**config.mk**
```make
export PLATFORM = ihp-sg13g2
export DESIGN_NAME = byte_stripe
export DESIGN_NICKNAME = d
export VERILOG_FILES = /design/src/rtl/stripe_pkg.sv /design/src/rtl/byte_stripe.sv
export SDC_FILE = /design/constraint.sdc
export NUM_CORES = 1
export LEC_CHECK = 0
export BUFFER_PORTS_ARGS = -buffer_cell sg13g2_buf_4
export CAP_MARGIN = 40
export CORE_AREA = 20 20 162 165
export CTS_CLUSTER_DIAMETER = 200
export CTS_CLUSTER_SIZE = 6
export DETAILED_ROUTE_END_ITERATION = 10
export DIE_AREA = 0 0 182 185
export PLACE_DENSITY = 0.79
export SLEW_MARGIN = 0
export SYNTH_ARGS = -nofsm -noshare
export SYNTH_HDL_FRONTEND = slang
export SYNTH_SLANG_ARGS = --single-unit
```
**constraint.sdc**
```tcl
create_clock -name clk_2f -period 1.4 [get_ports clk_2f]
set_input_delay 0.28 -clock clk_2f [delete_from_list [all_inputs] [get_ports clk_2f]]
set_output_delay 0.28 -clock clk_2f [all_outputs]
set_load 0.02 [all_outputs]
```
**src/rtl/stripe_pkg.sv**
```systemverilog
// stripe_pkg: shared types and constants for the lane striper and unstriper
package stripe_pkg;
    localparam int DATA_W = 32;
    localparam int LANE0  = 0;
    localparam int LANE1  = 1;
    typedef enum logic {
        ST_IDLE = 1'b0,
        ST_HALF = 1'b1
    } state_t;
endpackage

```
**src/rtl/byte_stripe.sv**
```systemverilog
// byte_stripe: pairs consecutive words onto lane_0/lane_1, held two clk_2f cycles each
module byte_stripe #(
    parameter int DATA_W    = stripe_pkg::DATA_W,
    parameter int FLUSH_CYC = 4,
    parameter int CNT_W     = 16
) (
    input  logic              clk_2f,
    input  logic              reset,
    input  logic              valid_in,
    input  logic [DATA_W-1:0] data_in,
    output logic              valid_0,
    output logic [DATA_W-1:0] lane_0,
    output logic              valid_1,
    output logic [DATA_W-1:0] lane_1,
    output logic [CNT_W-1:0]  pair_cnt
);
    import stripe_pkg::*;
    localparam logic [3:0] FLUSH_LAST = 4'(FLUSH_CYC - 1);
    state_t state, state_n;
    logic [DATA_W-1:0] hold_q;
    logic [3:0] idle_cnt;
    logic out_hold;
    logic emit_pair, emit_flush, emit;
    always_ff @(posedge clk_2f) begin
        state <= reset ? ST_IDLE : state_n;
    end
    always_comb begin
        state_n = (state == ST_IDLE) ? (valid_in ? ST_HALF : ST_IDLE) : (emit ? ST_IDLE : ST_HALF);
    end
    // a pairing word arriving on the flush cycle takes priority over the flush
    always_comb begin
        emit_pair  = (state == ST_HALF) && valid_in;
        emit_flush = (state == ST_HALF) && !valid_in && (idle_cnt == FLUSH_LAST);
        emit       = emit_pair || emit_flush;
    end
    always_ff @(posedge clk_2f) begin
        if (reset) begin
            hold_q   <= '0;
            idle_cnt <= '0;
            pair_cnt <= '0;
        end else begin
            if (state == ST_IDLE && valid_in) begin
                hold_q   <= data_in;
                idle_cnt <= '0;
            end else if (state == ST_HALF && !valid_in) begin
                idle_cnt <= idle_cnt + 4'd1;
            end
            if (emit)
                pair_cnt <= pair_cnt + 1'b1;
        end
    end
    // out_hold stretches each emitted pair to a second cycle before clearing
    always_ff @(posedge clk_2f) begin
        if (reset) begin
            valid_0  <= 1'b0;
            valid_1  <= 1'b0;
            lane_0   <= '0;
            lane_1   <= '0;
            out_hold <= 1'b0;
        end else if (emit) begin
            valid_0  <= 1'b1;
            valid_1  <= emit_pair;
            lane_0   <= hold_q;
            lane_1   <= emit_pair ? data_in : '0;
            out_hold <= 1'b1;
        end else if (out_hold) begin
            out_hold <= 1'b0;
        end else begin
            valid_0 <= 1'b0;
            valid_1 <= 1'b0;
            lane_0  <= '0;
            lane_1  <= '0;
        end
    end
endmodule

```
Word level (Yosys, flattened, before mapping)
Cells that the tools add are included.
{"block": "totals", "register_bits": 120, "inputBits": 35, "output_inout_bits": 82, "wordCells": 32}
{"block": "classes", "add_sub_neg": 2, "eq_ne": 2, "muxes": 11, "bitwise_logic": 1, "n_reduce_logical": 7}
{"op": "32-bit 2-to-1 mux", "n": 4}
{"op": "16-bit by 1-bit adder with 16-bit output (second input constant)", "n": 1}
{"op": "1-bit 2-to-1 mux", "n": 7}
{"op": "4-bit by 1-bit adder with 4-bit output (second input constant)", "n": 1}
{"op": "4-bit by 2-bit equality test with 1-bit output (second input constant)", "n": 1}
{"op": "1-bit logical AND", "n": 4}
{"op": "2-bit by 1-bit != test with 1-bit output (second input constant)", "n": 1}
{"op": "2-bit OR reduction", "n": 1}
{"op": "1-bit logical NOT", "n": 1}
{"op": "1-bit logical OR", "n": 1}
{"op": "1-bit inverter", "n": 1}

Depth between registers and ports, before layout
Gate-level depths: netlist of the first run.
{"block": "logic_depth", "depth_word": 6, "ltp_mapped": 7, "depth_no_buf": 4}

Worst setup path after synthesis of the first run
OpenSTA, ideal clock, no wires.
{"block": "synth_path", "kind": "flip-flop to flip-flop", "startpoint": "register pair_cnt[3]", "endpoint": "register pair_cnt[12]", "setup_ps": 122, "arrival_ps": 953, "required_time_ps": 1278, "slack_ps": 326, "path_stages_with_launch": 6, "path_buffers": 1, "period_less_slack_ps": 1074, "cell_sequence": "dfrbpq_1 -> and4_2 -> nand4_1 -> buf_4 -> nor3_1 -> mux2_1"}
{"block": "synth_between", "elab_chain_len": 1}
{"item": "start, declared", "line": "byte_stripe.sv:15", "source": "output logic [CNT_W-1:0] pair_cnt"}
{"item": "start signal, assigned", "line": "byte_stripe.sv:49", "source": "pair_cnt <= pair_cnt + 1'b1;"}
{"item": "16-bit by 1-bit adder with 16-bit output", "line": "byte_stripe.sv:49"}
Every way passes these cells.
A chain may end at the register's enable or synchronous reset.

Final worst setup path of the first run
{"block": "layout_path", "startpoint": "register idle_cnt[0]", "endpoint": "register lane_1[30]"}
{"block": "layout_between", "elab_chain_len": 4, "elab_cells_between_ends": 5, "cone_classes": "eq/ne: 2; mux: 1; reduce/logical: 2"}
{"item": "start, declared", "line": "byte_stripe.sv:21", "source": "logic [3:0] idle_cnt;"}
{"item": "start signal, assigned", "line": "byte_stripe.sv:46", "source": "idle_cnt <= idle_cnt + 4'd1;"}
{"item": "4-bit by 2-bit equality test with 1-bit output *", "line": "byte_stripe.sv:33", "source": "emit_flush = (state == ST_HALF) && !valid_in && (idle_cnt == FLUSH_LAST);"}
{"item": "1-bit logical AND *", "line": "byte_stripe.sv:33"}
{"item": "1-bit logical OR *", "line": "byte_stripe.sv:34", "source": "emit = emit_pair || emit_flush;"}
{"item": "2-bit by 1-bit != test with 1-bit output (no line) or 32-bit 2-to-1 mux (tied branches)"}
{"item": "end signal, assigned", "line": "byte_stripe.sv:64", "source": "lane_1 <= emit_pair ? data_in : '0;"}
{"item": "end, declared", "line": "byte_stripe.sv:14", "source": "output logic [DATA_W-1:0] lane_1,"}
Mark *: on every way between the ends. The rest lies on a longest branch, timed or not.

==> metrics, run 1 <==
max-fanout violation count=1; Worst Reg-to-Reg Cells=7; critical path startpoint category=flop; via count=5,527; Worst-Margin Slew=approximately 0.23 ns; dominant cells by area after synthesis=dfrbpq_1 (55%), a21oi_1 (8.7%), nand2_1 (7.1%); Power Dens Cells=about 660 mW/mm2; largest net degree at the start of global routing=17; hpwl dp=18,500 um; Hold Path Class=in -> reg; Synth cell types=29; worst path required time=1.62 ns; drt wl/cell=24.6 um; run status=finished with violations; routed wire length on Metal4=937 um; PortBufs=116; crit-path max FO=8; Filler cells=843; DIE AREA=0.0337 mm2; initial antenna violation count=0; Die Y=roughly 190 um; Starting Density=0.545; Skew-Pair Late Insertion Delay=0.36 ns; Congestion Overflow GR=0; Core Region=0.0198 mm2; Post-Synthesis Cells=approximately 660; fmax=roughly 780 MHz; min cycle time layout=1.28 ns; clk buf depth=3; critical path class=reg -> reg; Relative slew margins=0.909; failing checks=fanout limit; Data arrival, critical path=~1.5 ns; vias in the first global route=5,613; synth warn=1; Post-CTS Hold Buffers=0; Crit. End Element=flop; share of cells above drive strength 1=0.197; final setup fails=0; final hold violations=0; post-CTS setup buffers=0; Root Driver=buf_8; Post-Route Setup TNS=0 ns; drt first pass iters=5; Max IR drop VDD=roughly 9200 uV; DRC viols=0; Static Leak=418 nW; register bit total from synthesis=between 100 and 150; TAP cells=0; Metal2 wire length=approximately 13,000 um; Max-Cap Viols=0; sequential fraction of the synthesis area=0.545; Via density=between 5 and 6; first-pass GRT wire length=37,800 um; Diodes inserted=0; Final Skew=0.00608 ns; Hold WS=0.0866 ns; Post-Syn Area per Cell=16.5 um2; clock sinks=120; Die Wd=182 um; Final Max Slew Viols=0; most common cell in the netlist=dfrbpq_1; Total Routed Length=24,100 um; area grow syn2layout=39.6%; CTS Buf Count=49; wire length on Metal3=~9700 um; Synth top area share=0.545; GP Congestion=0.519; RSZ-0062 raised after global routing=no; most common library cells after synthesis=dfrbpq_1 (120), nand2_1 (106), a21oi_1 (104), o21ai_1 (72), and2_1 (69); CTS clock-pin slew for the worst setup and hold paths=around 0.02 ns; CTS tree=built; post-synth top area cell=dfrbpq_1; Power, Total=9.96 mW; row cnt=37; Final period util=0.911; WHS Path Cells=2; CTS H-tree depth=5; post-route ant nets=0; ys flop type=dfrbpq_1; I/O pin cnt=117; Total Routing Usage GR=0.0972; initial DRC count=356; CTS resizes=0; nets@finish=1,008; mapped cell area=~0.011 mm2
[registers in the layout, summed over array words and instances (netlist names)]
register and count:
hold_q 32, lane_0 32, lane_1 32, pair_cnt 16, idle_cnt 4, out_hold 1
state 1, valid_0 1, valid_1 1
[path summary, 6_finish.rpt]
path | end | start | slack [ns]
min reg2reg | lane_0[19] | hold_q[19] | 0.29
max | lane_1[30] | idle_cnt[0] | 0.12
min | lane_1[24] | reset | 0.09
max reg2reg | lane_1[30] | idle_cnt[0] | 0.12
[area by class of cell]
type / instances / area [um2] / share of cell area
Inverter: 6 / 32.7 / 0.00217
Multi-Input combinational cell: 465 / 4230 / 0.281
Clock inverter: 8 / 43.5 / 0.00289
Tie cell: 120 / 871 / 0.0578
Timing Repair Buffer: 211 / 2490 / 0.166
Sequential cell: 120 / 5880 / 0.390
Clock buffer: 49 / 1500 / 0.0999
[worst max-delay path: stages, from the launching register on]
cell and delay, ns:
dfrbpq_1 0.21, and2_2 0.12, a21oi_2 0.17, buf_8 0.14
buf_2 0.10, buf_1 0.19, o21ai_1 0.10, a21oi_1 0.10
[placed cells by master, fill, tap and decap left out, types with 4 or more instances in the layout]
| master | count |
|---|---|
| dfrbpq_1 | 120 |
| tiehi | 120 |
| buf_4 | 119 |
| nand2_1 | 106 |
| a21oi_1 | 104 |
| buf_1 | 78 |
| o21ai_1 | 72 |
| and2_1 | 69 |
| buf_8 | 38 |
| nand3_1 | 35 |
| nor2_1 | 19 |
| buf_16 | 16 |
| nor2b_1 | 14 |
| inv_1 | 14 |
| mux2_1 | 13 |
| buf_2 | 9 |
| nor3_1 | 7 |
| nand3b_1 | 5 |
| nor4_2 | 5 |
| nand4_1 | 4 |
[kinds of logic after synthesis]
group,Yosys count,share of synthesized area
AND/OR/NAND/NOR,272,0.218
AO/OA/AOI/OAI,180,0.153
flip-flops,120,0.545
buffers and inverters,69,0.0617
multiplexers,13,0.0219
other,1,0.000673
[per-layer routing]
metal	GRT usage	vias to the layer above	part of all wire
Metal1	-	2828	-
Metal2	0.264	2503	0.56
Metal3	0.139	191	0.40
Metal4	0.00285	5	0.039
Metal5	0	-	0.0020
[report_power, final]
group	switching [mW]	internal [mW]
logic	0.294	0.167
registers	0.0337	4.75
clock network	1.32	3.40
total	1.65	8.31
[per-stage QoR]
| step | setup WS (ns) | cell area (um2) | std cells | util |
|---|---|---|---|---|
| finish | 0.124 | 15100 | 979 | 0.760 |
| global route | 0.0199 | 15100 | 979 | 0.760 |
| global placement | 0.178 | 13500 | 920 | 0.681 |
| CTS | 0.112 | 15100 | 979 | 0.760 |
| detailed placement | 0.0987 | 13500 | 922 | 0.682 |
| floorplan | 0.326 | 11600 | 774 | - |
(Power assumes the default switching activity.)
==> run 2, diff against run 1 <==
- PLACE_DENSITY: 0.79 -> 0.83
- SLEW_MARGIN: 0 -> 10
==> run 2 against run 1 <==
Net effect: register-to-register slack hardly changed; highest routed layer unchanged; largest power group unchanged; sequential share of layout area is 0.19 points higher; via count is 0.13% lower; critical endpoint unchanged; final area is 0.48% lower; largest cell class unchanged; the flow still finishes with violations (fanout limit); clock power hardly changed; worst hold slack worse by 0.013 ns; critical path depth stayed put.
==> metrics, run 2 (synthesized netlist as in run 1, its figures left out) <==
clock sinks=120; Final Max Slew Viols=0; nets@finish=1,002; run status=finished with violations; row cnt=37; worst path required time=roughly 1.6 ns; CTS H-tree depth=5; largest net degree at the start of global routing=17; R2R setup slack=roughly 0.12 ns; GP Congestion=0.528; failing checks=fanout limit; via count=5,520; Hold Path Class=in -> reg; CTS tree=built; Crit. End Element=flop; switch share=0.167; top routing layer in use=Metal5; crit-path max FO=8; DIE AREA=0.0337 mm2; Total Routed Length=between 20,000 and 25,000 um; drt wl/cell=24.8 um; Core Region=0.0198 mm2; Metal2 wire length=around 13,000 um; final non-filler cell total=between 900 and 1,000; TAP cells=0; final hold violations=0; clk buf depth=3; Skew-Pair Late Insertion Delay=between 0.3 and 0.4 ns; critical path startpoint category=flop; Post-CTS Hold Buffers=0; P_sw=1.66 mW; share of cells above drive strength 1=0.201; post-route ant nets=0; Power Dens Cells=665 mW/mm2; CTS Buf Count=49; Power, Total=9.97 mW; Die Y=approximately 190 um; Max IR drop VDD=between 20,000 and 25,000 uV; initial antenna violation count=0; Clock power frac=0.475; reg2reg start=idle_cnt[1]; CTS resizes=2; Worst-Margin Slew=0.281 ns; routed wire length on Metal4=1290 um; Post-DP Area=about 0.013 mm2; wire length on Metal3=~9400 um; Final period util=0.916; Starting Density=0.545; Reg area=0.00588 mm2; Top Registers=hold_q (32), lane_0 (32), lane_1 (32); Via density=5.67; Filler cells=821; Gate power share=0.046; Final Skew=0.0100 ns; Relative slew margins=0.888; Diodes inserted=0; drt first pass iters=4; vias in the first global route=5,601; Worst Reg-to-Reg Cells=7; DRC viols=0; Die Wd=182 um; Post-Layout Inst Area=0.0150 mm2; Int Pwr=8.31 mW; area grow syn2layout=38.9%; max-fanout violation count=1; Root Driver=buf_8; Data arrival, critical path=approximately 1.5 ns; Static Leak=between 400 and 500 nW; RSZ-0062 raised after global routing=no; RR Endpoint=lane_1[30]; Total Routing Usage GR=0.0981; fmax=780 MHz; worst setup path endpoint=lane_1[30]; post-CTS setup buffers=0; area of the multi-input gates=0.00423 mm2; min cycle time layout=between 1 and 1.5 ns; Max-Cap Viols=0; Post-Place Cells=916; hpwl dp=between 15,000 and 20,000 um; final setup fails=0; CTS clock-pin slew for the worst setup and hold paths=0.02 ns; PortBufs=roughly 120; most frequent cells in the layout=dfrbpq_1 (120), tiehi (120), buf_4 (118); initial DRC count=378; Seq pwr share=0.480; first-pass GRT wire length=~38,000 um; critical path class=reg -> reg; Congestion Overflow GR=0; Critical Path Start=idle_cnt[1]; I/O pin cnt=117
[run 2: how the worst min path moves through the flow]
stage | from | to | slack [ns] | cells past startpoint
floorplan | hold_q[14] | hold_q[14] | 0.28 | 2
global placement | hold_q[19] | lane_0[19] | 0.28 | 2
detailed placement | hold_q[12] | lane_0[12] | 0.29 | 2
CTS | reset | hold_q[24] | 0.06 | 2
global route | reset | hold_q[24] | 0.04 | 2
finish | reset | hold_q[24] | 0.07 | 2
[run 2: through the flow]
stage	hold slack (ns)	TNS [ns]	utilization	setup slack, ns
final	0.0735	0	0.757	0.117
after global routing	0.0428	0	0.757	0.0290
after CTS	0.0586	0	0.756	0.00628
after detailed placement	0.289	-0.0380	0.678	-0.0153
after global placement	0.281	0	0.678	0.204
after floorplan	0.275	0	-	0.326
[run 2: area by class of cell]
type	instances	share of cell area
clock buffer	49	0.100
multi-input combinational	465	0.283
tie	120	0.0581
inverter	6	0.00218
clock inverter	8	0.00291
timing repair buffer	205	0.162
sequential	120	0.392
[run 2: layer usage]
metal   track usage  vias to the layer above
Metal1            -                     2825
Metal2        0.276                     2519
Metal3        0.133                      172
Metal4      0.00163                        4
Metal5            0                        -
[run 2: power by group through the flow]
| stage | registers, mW | clock network, mW | logic [mW] |
|---|---|---|---|
| 5_1_grt | 4.79 | 4.95 | 0.502 |
| 3_5_place_dp | 4.82 | 0 | 0.438 |
| 2_1_floorplan | 4.82 | 0 | 0.251 |
| 3_3_place_gp | 4.81 | 0 | 0.426 |
| 4_1_cts | 4.78 | 4.76 | 0.445 |
| 6_report | 4.78 | 4.73 | 0.454 |
[run 2: critical path, cell delays in order, from the launching register on]
cell and delay [ns]:
dfrbpq_1 0.20, and2_2 0.12, a21oi_2 0.16, buf_2 0.16, buf_2 0.15, buf_1 0.16
o21ai_1 0.09, a21oi_1 0.10
